## src/rtl/input_conditioner_if.sv

```systemverilog
// Port bundle for input_conditioner: raw board inputs toward the conditioner and
// conditioned, debounced signals back toward the calculator core.
interface input_conditioner_if;
  // next_pulse and sw_changed are single-cycle strobes with no ready/backpressure.
  // The consumer must sample them on every clock. The *_db outputs and next_held are
  // levels that are valid on every cycle.
  logic       next_raw;
  logic       clear_raw;
  logic       level_raw;
  logic [2:0] ms_raw;
  logic [3:0] din_raw;

  logic       next_pulse;
  logic       next_held;
  logic       clear_db;
  logic       level_db;
  logic [2:0] ms_db;
  logic [3:0] din_db;
  logic       sw_changed;
  logic [1:0] btn_state;

  modport master (
    output next_raw, clear_raw, level_raw, ms_raw, din_raw,
    input  next_pulse, next_held, clear_db, level_db, ms_db, din_db, sw_changed, btn_state
  );

  modport slave (
    input  next_raw, clear_raw, level_raw, ms_raw, din_raw,
    output next_pulse, next_held, clear_db, level_db, ms_db, din_db, sw_changed, btn_state
  );
endinterface

```

## src/rtl/input_conditioner.sv

```systemverilog
// Board-input front end: a two-flop synchronizer and debouncer for the active-low "next"
// button (one step pulse per press) and for the 9-bit switch bank (updated as one unit).
module input_conditioner #(
  parameter int DEBOUNCE_CYCLES = 250000,
  parameter int CNT_W           = 18
) (
  input  logic                 clk,
  input  logic                 rst,
  input_conditioner_if.slave   bus
);

  localparam logic [CNT_W-1:0] CNT_LAST = CNT_W'(DEBOUNCE_CYCLES - 1);

  localparam logic [1:0] ST_IDLE         = 2'd0;
  localparam logic [1:0] ST_PRESS_WAIT   = 2'd1;
  localparam logic [1:0] ST_HELD         = 2'd2;
  localparam logic [1:0] ST_RELEASE_WAIT = 2'd3;

  logic             next_s1, next_s2;
  logic [8:0]       sw_raw_vec;
  logic [8:0]       sw_s1, sw_s2, sw_prev;
  logic [8:0]       sw_db;
  logic             sw_changed_q;
  logic [1:0]       state;
  logic [CNT_W-1:0] cnt;
  logic [CNT_W-1:0] scnt;
  logic             next_pulse_q;
  logic             next_held_q;

  assign sw_raw_vec = {bus.clear_raw, bus.level_raw, bus.ms_raw, bus.din_raw};

  // The button synchronizer resets to 1 (released) so reset release never looks like a press.
  always_ff @(posedge clk or negedge rst) begin
    if (!rst) begin
      next_s1 <= 1'b1;
      next_s2 <= 1'b1;
      sw_s1   <= '0;
      sw_s2   <= '0;
    end else begin
      next_s1 <= bus.next_raw;
      next_s2 <= next_s1;
      sw_s1   <= sw_raw_vec;
      sw_s2   <= sw_s1;
    end
  end

  always_ff @(posedge clk or negedge rst) begin
    if (!rst) begin
      state        <= ST_IDLE;
      cnt          <= '0;
      next_pulse_q <= 1'b0;
      next_held_q  <= 1'b0;
    end else begin
      next_pulse_q <= 1'b0;
      case (state)
        ST_IDLE: begin
          if (!next_s2) begin
            state <= ST_PRESS_WAIT;
            cnt   <= '0;
          end
        end
        ST_PRESS_WAIT: begin
          if (next_s2) begin
            state <= ST_IDLE;
          end else if (cnt == CNT_LAST) begin
            state        <= ST_HELD;
            next_pulse_q <= 1'b1;
            next_held_q  <= 1'b1;
          end else begin
            cnt <= cnt + CNT_W'(1);
          end
        end
        ST_HELD: begin
          if (next_s2) begin
            state <= ST_RELEASE_WAIT;
            cnt   <= '0;
          end
        end
        ST_RELEASE_WAIT: begin
          // A bounce back to 0 returns to HELD; only PRESS_WAIT can emit a pulse.
          if (!next_s2) begin
            state <= ST_HELD;
          end else if (cnt == CNT_LAST) begin
            state       <= ST_IDLE;
            next_held_q <= 1'b0;
          end else begin
            cnt <= cnt + CNT_W'(1);
          end
        end
        default: begin
          state <= ST_IDLE;
          cnt   <= '0;
        end
      endcase
    end
  end

  // Any change of the synced vector restarts the stability window; the outputs load
  // together only after the whole vector has held still long enough.
  always_ff @(posedge clk or negedge rst) begin
    if (!rst) begin
      sw_prev      <= '0;
      scnt         <= '0;
      sw_db        <= '0;
      sw_changed_q <= 1'b0;
    end else begin
      sw_prev      <= sw_s2;
      sw_changed_q <= 1'b0;
      if (sw_s2 != sw_prev) begin
        scnt <= '0;
      end else begin
        if (scnt < CNT_LAST) begin
          scnt <= scnt + CNT_W'(1);
        end
        if ((scnt == CNT_LAST) && (sw_s2 != sw_db)) begin
          sw_db        <= sw_s2;
          sw_changed_q <= 1'b1;
        end
      end
    end
  end

  assign bus.next_pulse = next_pulse_q;
  assign bus.next_held  = next_held_q;
  assign bus.clear_db   = sw_db[8];
  assign bus.level_db   = sw_db[7];
  assign bus.ms_db      = sw_db[6:4];
  assign bus.din_db     = sw_db[3:0];
  assign bus.sw_changed = sw_changed_q;
  assign bus.btn_state  = state;

endmodule

```

## src/flat_wrapper.sv

```systemverilog
// flat-port wrapper written by rule: the top's interface ports become plain ports
module input_conditioner_flat 
#(
  parameter int DEBOUNCE_CYCLES = 250000,
  parameter int CNT_W           = 18
)
  (clk, rst, bus_next_raw, bus_clear_raw, bus_level_raw, bus_ms_raw, bus_din_raw, bus_next_pulse, bus_next_held, bus_clear_db, bus_level_db, bus_ms_db, bus_din_db, bus_sw_changed, bus_btn_state);
  input_conditioner_if bus_i ();
  input  logic clk;
  input  logic rst;
  input wire logic [$bits(bus_i.next_raw)-1:0] bus_next_raw;
  input wire logic [$bits(bus_i.clear_raw)-1:0] bus_clear_raw;
  input wire logic [$bits(bus_i.level_raw)-1:0] bus_level_raw;
  input wire logic [$bits(bus_i.ms_raw)-1:0] bus_ms_raw;
  input wire logic [$bits(bus_i.din_raw)-1:0] bus_din_raw;
  output wire logic [$bits(bus_i.next_pulse)-1:0] bus_next_pulse;
  output wire logic [$bits(bus_i.next_held)-1:0] bus_next_held;
  output wire logic [$bits(bus_i.clear_db)-1:0] bus_clear_db;
  output wire logic [$bits(bus_i.level_db)-1:0] bus_level_db;
  output wire logic [$bits(bus_i.ms_db)-1:0] bus_ms_db;
  output wire logic [$bits(bus_i.din_db)-1:0] bus_din_db;
  output wire logic [$bits(bus_i.sw_changed)-1:0] bus_sw_changed;
  output wire logic [$bits(bus_i.btn_state)-1:0] bus_btn_state;
  assign bus_i.next_raw = bus_next_raw;
  assign bus_i.clear_raw = bus_clear_raw;
  assign bus_i.level_raw = bus_level_raw;
  assign bus_i.ms_raw = bus_ms_raw;
  assign bus_i.din_raw = bus_din_raw;
  assign bus_next_pulse = bus_i.next_pulse;
  assign bus_next_held = bus_i.next_held;
  assign bus_clear_db = bus_i.clear_db;
  assign bus_level_db = bus_i.level_db;
  assign bus_ms_db = bus_i.ms_db;
  assign bus_din_db = bus_i.din_db;
  assign bus_sw_changed = bus_i.sw_changed;
  assign bus_btn_state = bus_i.btn_state;
  input_conditioner #(.DEBOUNCE_CYCLES(DEBOUNCE_CYCLES), .CNT_W(CNT_W)) u_core (.clk(clk), .rst(rst), .bus(bus_i));
endmodule
```

## config.mk

```make
export PLATFORM = ihp-sg13g2
export DESIGN_NAME = input_conditioner_flat
export DESIGN_NICKNAME = d
export VERILOG_FILES = /design/src/rtl/input_conditioner_if.sv /design/src/rtl/input_conditioner.sv /design/src/flat_wrapper.sv
export SDC_FILE = /design/constraint.sdc
export NUM_CORES = 1
export LEC_CHECK = 0
export BUFFER_PORTS_ARGS = -buffer_cell sg13g2_buf_1
export CORE_ASPECT_RATIO = 0.5
export CORE_MARGIN = 24
export CORE_UTILIZATION = 50
export DETAILED_ROUTE_END_ITERATION = 10
export PLACE_DENSITY = 0.68
export SLEW_MARGIN = 5
export SYNTH_ARGS = -nofsm -noshare
export SYNTH_HDL_FRONTEND = slang
export SYNTH_SLANG_ARGS = --single-unit
```

## constraint.sdc

```tcl
create_clock -name clk -period 2.1 [get_ports clk]
set_input_delay 0.42 -clock clk [delete_from_list [all_inputs] [get_ports clk]]
set_output_delay 0.42 -clock clk [all_outputs]
set_load 0.05 [all_outputs]
```

==> metrics.yaml, run 1 <==
outcome:
  status: "complete, but fails checks"
  violations: "max-fanout violations"
clocking:
  h-tree-depth: 4
  cts_tree: "built"
  clock-sinks: 79
  clockBufferDepth: 2
  postCtsHoldBufs: 0
  path_clk_slew_ns: 0.03
  cts_resized: 0
  clk_latency_ns: 0.29
  cts_made_buffers: 17
  clockRootBuffer: "buf_8"
  cts_setup_buffers: 0
synthesis:
  synth_area_mm2: 0.006332
  netlist_instances: 315
  synth_common_cells: "79 x dfrbpq_1, 25 x o21ai_1, 24 x nor2_1"
  synth.area.top_cells: "dfrbpq_1 61%, xnor2_1 4.1%, o21ai_1 3.6%, mux2_1 3.4%, xor2_1 3.2%"
  yosysTopAreaCellShare_pct: 61.12
  ys.flop_type: "dfrbpq_1"
  synth-seq-cells: 79
  yosys_warnings: 1
  syn_nets: 327
  yosys.area.top_type: "dfrbpq_1"
  yosysSeqAreaShare_pct: 61.12
  synthDistinctLibCells: 30
  synth_area_per_cell_um2: 20.10
  yosysMostFrequentCell: "dfrbpq_1"
sta:
  fmax_mhz: 590.6
  fin_crit_sh_pct: 80.62
  min_period_ns: 1.693
  finClkSkew_ns: 0.003872
  setup_viol: 0
  relSlewSlack_pct: 84.61
  drv_fanout: 1
  worstMarginPinSlew_ns: 0.3859
  rsz0062_at_grt: "no"
  fin_setup_tns_ns: 0
  slew_violations: 0
  hold_viol: 0
layout:
  drive_above_1_share_pct: 5.882
  syn_to_final_growth_pct: 16.53
  final_nets: 387
  finalCoreUtilization_pct: 61.43
  final_cells: 374
  antennaDiodeCount: 0
worst_setup_path:
  timing.critical_path.mode_cell: "nand4_1"
  critical_path.max_stage_delay_ns: 0.41
  worstPathMaxFanout: 5
  path_buf_inv: 1
  crit_path_start_kind: "register"
  worstPathRequired_ns: 2.27
  crit_chain: "xnor2_1, nand4_1, nor3_1, nand4_1, buf_1, mux2_1"
  path_class: "register to register"
  cp-end-kind: "register"
  crit_arrival_ns: 1.87
  cpMaxStageDelayCell: "nand4_1"
  ff2ff_setup_slack_ns: 0.41
  crit_family: "simple AND/OR/NAND/NOR gates"
floorplan:
  initial_utilization_pct: 52.72
  rows: 20
  die_x_um: 207.2
  ioPinCount: 26
  die_area_mm2: 0.02643
  core_mm2: 0.01201
  nWellTaps: 0
  die_y_um: 127.6
global_route:
  grt_pass1_vias: 2462
  antenna_found_initial: 0
  grt_max_degree: 17
  overflow: 0
  track_usage_pct: 5.154
  grt_first_pass_wirelength_um: 15410
detailed_routing:
  metal3_wirelength_um: 3592
  drt_iter0_drc: 143
  viasPerCell: 6.329
  route.metal4.wl_um: 79
  wl_um: 9355
  vias: 2367
  drc: 0
  drt-pass1-iter-count: 4
  drtAntennaViolNets: 0
  wl_metal2_um: 5683
  post_drt_wl_per_cell_um: 25.01
power_and_ir_drop:
  peakVddDrop_mv: 5.955
  power.density_mw_per_mm2: 511.8
  leakagePower_nw: 341.5
place:
  place.port_buffers: 25
  dpl.hpwl_um: 6708
  gp_congestion: 0.4393
  place_inst: 356
job:
  maxCapViolCount: 0
hold_path:
  hp-class: "register to register"
[routing by layer]
layer / share of wire, % / up-vias / global-route usage (%)
Metal5: 0 / - / 0
Metal4: 0.84 / 0 / 0
Metal3: 38 / 10 / 7.217
Metal2: 61 / 1065 / 14.27
Metal1: - / 1292 / -
[registers in the layout (all words and copies together) (netlist names), 2 cells and up]
name	count
u_core.sw_db	9
u_core.sw_s2	9
u_core.scnt	18
u_core.sw_prev	9
u_core.cnt	18
u_core.bus.btn_state	2
u_core.sw_s1	9
[final cells by class]
type	instances	area, um2
Clock buffer	17	749.3
Fill cell	569	4632
Inverter	16	87.09
Multi-Input combinational cell	213	2319
Sequential cell	79	3870
Clock inverter	1	5.443
Timing Repair Buffer	48	348.4
[power by group]
group | total, W | switching [W] | internal (W)
combinational | 0.0000705 | 0.0000434 | 0.0000270
sequential | 0.00209 | 0.0000261 | 0.00207
clock | 0.00161 | 0.000472 | 0.00114
[per-stage QoR]
step	hold slack, ns	instance area, um2	power [W]	worst slack, ns
after floorplan	0.1836	6332	0.002139	0.8730
after global placement	0.1853	6624	0.002178	0.5474
after detailed placement	0.1848	6624	0.002182	0.4927
after CTS	0.1906	7379	0.003806	0.4100
after global routing	0.1888	7379	0.003880	0.2494
final	0.1912	7379	0.003777	0.4069
[cell usage in the layout (no fill, tap or decap), drive strengths merged]
cell | Yosys | final
dfrbpq | 79 | 79
buf | 7 | 65
o21ai | 25 | 25
nor2 | 25 | 25
a21oi | 22 | 22
xnor2 | 18 | 18
inv | 16 | 17
nand2 | 17 | 17
nand4 | 15 | 15
xor2 | 14 | 14
or3 | 13 | 13
nor3 | 12 | 12
mux2 | 12 | 12
nand3 | 10 | 10
nor4 | 7 | 7
and4 | 6 | 6
and2 | 4 | 4
or4 | 2 | 2
nand3b | 2 | 2
nand2b | 2 | 2
a21o | 2 | 2
or2 | 2 | 2
and3 | 1 | 1
nor2b | 1 | 1
a22oi | 1 | 1
[worst paths after layout]
path / endpoint / start / cells past startpoint
setup / recovery: u_core.sw_db[8]$_DFFE_PN0P_ / u_core.sw_s2[6]$_DFF_PN0_ / 6
hold / removal: u_core.sw_s2[7]$_DFF_PN0_ / u_core.sw_s1[7]$_DFF_PN0_ / 0
setup reg to reg: u_core.sw_db[8]$_DFFE_PN0P_ / u_core.sw_s2[6]$_DFF_PN0_ / 6
hold reg to reg: u_core.sw_s2[7]$_DFF_PN0_ / u_core.sw_s1[7]$_DFF_PN0_ / 0
max in group asynchronous: u_core.scnt[2]$_DFFE_PN0P_ / rst / 3
min in group asynchronous: u_core.bus.btn_state[0]$_DFFE_PN0P_ / rst / 2
[cell families after synthesis]
| family | count (synthesis) | synth area share [%] |
|---|---|---|
| flip-flops | 79 | 61.12 |
| XOR/XNOR | 32 | 7.335 |
| AND/OR/NAND/NOR | 119 | 18.54 |
| AO/OA/AOI/OAI | 50 | 7.306 |
| buffers and inverters | 23 | 2.264 |
| multiplexers | 12 | 3.438 |
No activity file was read; power rests on OpenSTA's default activity.
==> run 2: changes to the inputs <==
==> constraint.sdc (replaced) <==
create_clock -name clk -period 1.6 [get_ports clk]
set_input_delay 0.32 -clock clk [delete_from_list [all_inputs] [get_ports clk]]
set_output_delay 0.32 -clock clk [all_outputs]
set_load 0.05 [all_outputs]
==> metrics.yaml, run 2 (synthesis gave the netlist of run 1 again) <==
outcome:
  status: "complete, but fails checks"
  violations: "max-fanout violations"
sta:
  fin_setup_tns_ns: 0
  fin_crit_sh_pct: 84.11
  finClkSkew_ns: 0.008387
  hold_slack_ns: 0.1078
  slew_violations: 0
  rsz0062_at_grt: "no"
  drv_fanout: 1
  hold_viol: 0
  min_period_ns: 1.346
  fin_ws_ns: 0.2543
  setup_viol: 0
  fmax_mhz: 743.1
  relSlewSlack_pct: 88.65
  worstMarginPinSlew_ns: 0.2845
layout:
  multi_input_area_mm2: 0.002319
  largestRegisters: "u_core.cnt x18, u_core.scnt x18"
  drive_above_1_share_pct: 8.245
  syn_to_final_growth_pct: 17.48
  final_cells: 376
  mostFrequentLayoutCells: "79 x dfrbpq_1, 41 x buf_1, 25 x o21ai_1"
  num-fill-cells: 554
  antennaDiodeCount: 0
  final_nets: 389
  seqCellArea_mm2: 0.003870
  layout_commonest_cell: "dfrbpq_1"
global_route:
  grt_first_pass_wirelength_um: 15750
  track_usage_pct: 5.169
  grt_max_degree: 17
  grt_pass1_vias: 2534
  antenna_found_initial: 0
  overflow: 0
place:
  place_inst: 358
  gp_congestion: 0.4413
  dp_slack_ns: 0.2912
  dpl.hpwl_um: 6829
  place.port_buffers: 25
detailed_routing:
  vias: 2448
  drt-pass1-iter-count: 4
  wl_um: 9388
  post_drt_wl_per_cell_um: 24.97
  drt_iter0_drc: 122
  drc: 0
  viasPerCell: 6.511
  drtAntennaViolNets: 0
floorplan:
  rows: 20
  die_y_um: 127.6
  ioPinCount: 26
  initial_utilization_pct: 52.72
  die_area_mm2: 0.02643
  nWellTaps: 0
  core_mm2: 0.01201
  die_x_um: 207.2
hold_path:
  hold_end: "u_core.sw_s1[1]$_DFF_PN0_"
  min_from: "bus_din_raw[1]"
  worstHoldPathCells: 1
  hp-class: "primary input to register"
worst_setup_path:
  path_class: "register to register"
  ff2ff_setup_slack_ns: 0.25
  crit_path_start_kind: "register"
  cp-end-kind: "register"
  rr_endpoint: "u_core.sw_db[6]$_DFFE_PN0P_"
  worstPathMaxFanout: 5
  rr_startpoint: "u_core.sw_s2[8]$_DFF_PN0_"
  worstPathRequired_ns: 1.77
  rr_worst_depth: 6
  crit_arrival_ns: 1.51
clocking:
  path_clk_slew_ns: 0.03
  clockBufferDepth: 2
  cts_made_buffers: 17
  cts_setup_buffers: 0
  clock-sinks: 79
  clockRootBuffer: "buf_8"
  postCtsHoldBufs: 0
  h-tree-depth: 4
  clk_latency_ns: 0.29
  cts_resized: 0
  cts_tree: "built"
power_and_ir_drop:
  power.density_mw_per_mm2: 667.0
  peakVddDrop_mv: 6.390
  p_total_w: 0.004962
  leakagePower_nw: 342.9
job:
  maxCapViolCount: 0
==> run 2: cell count changes in the layout (fill, tap and decap cells not counted), sizes merged <==
cell  before  now
buf       65   67
==> run 2: area by class of cell <==
cell class | count | share of cell area [%]
Inverter | 16 | 1.171
Multi-Input combinational cell | 213 | 31.17
Timing Repair Buffer | 50 | 5.488
Sequential cell | 79 | 52.02
Clock buffer | 17 | 10.07
Clock inverter | 1 | 0.07317
==> run 2: per-layer routing <==
metal   vias up  GRT usage [%]  routed length [um]  part of all wire [%]
Metal1     1292              -                   -                     -
Metal4        2              0                 136                   1.4
Metal5        -              0                   8                 0.085
Metal2     1121          13.40                5452                    58
Metal3       33          7.939                3791                    40
==> run 2: metrics by stage <==
step,util (%),cell area [um2]
after global placement,55.65,6684
after detailed placement,55.65,6684
after CTS,61.93,7439
final,61.93,7439
after global routing,61.93,7439
after floorplan,-,6332
==> run 2: power by group <==
| group | total, W | switching, W | internal, W |
|---|---|---|---|
| Sequential | 0.00275 | 0.0000364 | 0.00271 |
| Clock | 0.00211 | 0.000616 | 0.00149 |
| Combinational | 0.0000993 | 0.0000585 | 0.0000407 |
| Total | 0.00496 | 0.000711 | 0.00425 |
==> run 2: worst max-delay path by stage <==
stage / from / to / slack [ns] / cells after the start
finish: u_core.sw_s2[8]$_DFF_PN0_ / u_core.sw_db[6]$_DFFE_PN0P_ / 0.25 / 6
global route: u_core.sw_s2[8]$_DFF_PN0_ / u_core.sw_db[6]$_DFFE_PN0P_ / 0.15 / 6
CTS: u_core.sw_s2[8]$_DFF_PN0_ / u_core.sw_db[6]$_DFFE_PN0P_ / 0.27 / 6
floorplan: u_core.bus.btn_state[0]$_DFFE_PN0P_ / u_core.cnt[0]$_DFFE_PN0P_ / 0.37 / 4
global placement: u_core.sw_s2[6]$_DFF_PN0_ / u_core.sw_db[0]$_DFFE_PN0P_ / 0.34 / 6
detailed placement: u_core.sw_s2[6]$_DFF_PN0_ / u_core.sw_db[3]$_DFFE_PN0P_ / 0.29 / 6
==> run 2: worst max-delay path, stage by stage (launching register included) <==
cell	delay, ns
dfrbpq_1	0.24
xnor2_1	0.13
nand3_1	0.12
nor3_1	0.21
nand4_1	0.17
buf_1	0.18
mux2_1	0.16
==> run 3: changes to the inputs <==
==> constraint.sdc (replaced) <==
create_clock -name clk -period 1.4 [get_ports clk]
set_input_delay 0.28 -clock clk [delete_from_list [all_inputs] [get_ports clk]]
set_output_delay 0.28 -clock clk [all_outputs]
set_load 0.05 [all_outputs]
==> metrics.yaml, run 3 (synthesis gave the netlist of run 1 again) <==
worst_setup_path:
  worstPathRequired_ns: 1.57
  crit_path_start_kind: "register"
  worstPathMaxFanout: 4
  path_class: "register to register"
  cp-end-kind: "register"
  crit_arrival_ns: 1.48
clocking:
  h-tree-depth: 4
  clock-sinks: 79
  postCtsHoldBufs: 0
  clk_latency_ns: 0.29
  cts_made_buffers: 17
  cts_tree: "built"
  clockBufferDepth: 2
  path_clk_slew_ns: 0.03
  clockRootBuffer: "buf_8"
global_route:
  overflow: 0
  antenna_found_initial: 0
  track_usage_pct: 5.255
  grt_pass1_vias: 2570
  grt_first_pass_wirelength_um: 15710
  grt_max_degree: 17
detailed_routing:
  vias: 2438
  drc: 0
  post_drt_wl_per_cell_um: 25.67
  wl_metal2_um: 5695
  drt-pass1-iter-count: 4
  viasPerCell: 6.416
  route.metal4.wl_um: 152
  drtAntennaViolNets: 0
  wl_um: 9755
  drt_iter0_drc: 150
  metal3_wirelength_um: 3907
floorplan:
  die_y_um: 127.6
  rows: 20
  core_mm2: 0.01201
  initial_utilization_pct: 52.72
  die_x_um: 207.2
  nWellTaps: 0
  die_area_mm2: 0.02643
  ioPinCount: 26
sta:
  worstMarginPinSlew_ns: 0.2800
  min_period_ns: 1.310
  rsz0062_at_grt: "no"
  setup_viol: 0
  relSlewSlack_pct: 88.83
  fin_setup_tns_ns: 0
  hold_viol: 0
  finClkSkew_ns: 0.006869
  fin_crit_sh_pct: 93.61
  drv_fanout: 1
  slew_violations: 0
  fmax_mhz: 763.1
layout:
  largestRegisters: "u_core.cnt x18, u_core.scnt x18"
  multi_input_area_mm2: 0.002330
  drive_above_1_share_pct: 7.895
  seqCellArea_mm2: 0.003870
  num-fill-cells: 564
  mostFrequentLayoutCells: "79 x dfrbpq_1, 47 x buf_1, 25 x o21ai_1"
  final_nets: 393
  fin_area_mm2: 0.007466
  layout_commonest_cell: "dfrbpq_1"
  syn_to_final_growth_pct: 17.91
  antennaDiodeCount: 0
hold_path:
  hp-class: "primary input to register"
place:
  gp_congestion: 0.4422
  dpl.hpwl_um: 6978
  place_area_mm2: 0.006690
  place.port_buffers: 25
power_and_ir_drop:
  power.density_mw_per_mm2: 758.1
  leakagePower_nw: 337.4
  peakVddDrop_mv: 8.750
outcome:
  violations: "max-fanout violations"
  status: "complete, but fails checks"
job:
  maxCapViolCount: 0
run 3: cell count changes in the layout (fill, tap and decap cells not counted):
cell | previous run | this run
nor4_1 | 5 | 4
buf_8 | 3 | 2
nor4_2 | 2 | 3
buf_1 | 41 | 47
buf_2 | 7 | 5
buf_4 | 0 | 1
run 3: repair_timing:
| item | in CTS | in global routing |
|---|---|---|
| resized for setup | 0 | 3 |
| setup endpoints to repair | 1 | 9 |
| setup buffers | 0 | 1 |
| pin swaps | 1 | 3 |
run 3: per-layer routing:
layer   track usage, %  vias to the layer above  part of all wire (%)
Metal1               -                     1302                     -
Metal2           13.66                     1108                    58
Metal3           8.044                       28                    40
Metal4               0                        0                   1.6
Metal5               0                        -                     0
run 3: report_power, final:
group | internal, W | switching, W
Clock | 0.00171 | 0.000696
Sequential | 0.00310 | 0.0000391
Combinational | 0.0000445 | 0.0000684
Total | 0.00486 | 0.000804
run 3: final timing paths:
kind,startpoint,to,slack [ns],depth (start not counted)
max,u_core.sw_s2[6]$_DFF_PN0_,u_core.sw_db[4]$_DFFE_PN0P_,0.09,6
min,bus_din_raw[0],u_core.sw_s1[0]$_DFF_PN0_,0.07,1
max reg2reg,u_core.sw_s2[6]$_DFF_PN0_,u_core.sw_db[4]$_DFFE_PN0P_,0.09,6
min reg2reg,u_core.sw_s1[5]$_DFF_PN0_,u_core.sw_s2[5]$_DFF_PN0_,0.19,0
max in group asynchronous,rst,u_core.scnt[3]$_DFFE_PN0P_,0.72,3
min in group asynchronous,rst,u_core.cnt[6]$_DFFE_PN0P_,0.29,1
run 3: worst max-delay path: stages (launching register included):
cell and delay, ns:
dfrbpq_1 0.23, xnor2_1 0.12, nand4_1 0.19, nor3_1 0.16, nand4_1 0.18, buf_2 0.16, mux2_1 0.15
run 3: layout make-up:
type | count | area share (%)
Clock inverter | 1 | 0.07290
Timing Repair Buffer | 54 | 5.687
Clock buffer | 17 | 10.04
Multi-Input combinational cell | 213 | 31.20
Sequential cell | 79 | 51.83
Inverter | 16 | 1.166
run 3: stage by stage:
| step | power [W] | hold WS [ns] | worst slack [ns] | cells | util (%) |
|---|---|---|---|---|---|
| 6_report | 0.005660 | 0.06672 | 0.08950 | 380 | 62.16 |
| 5_1_grt | 0.005807 | 0.03232 | 0.005956 | 380 | 62.16 |
| 4_1_cts | 0.005702 | 0.05453 | 0.004162 | 379 | 61.98 |
| 3_5_place_dp | 0.003277 | 0.1859 | 0.06910 | 361 | 55.69 |
| 3_3_place_gp | 0.003273 | 0.1846 | 0.1321 | 361 | 55.69 |
| 2_1_floorplan | 0.003209 | 0.1836 | 0.1730 | 315 | - |
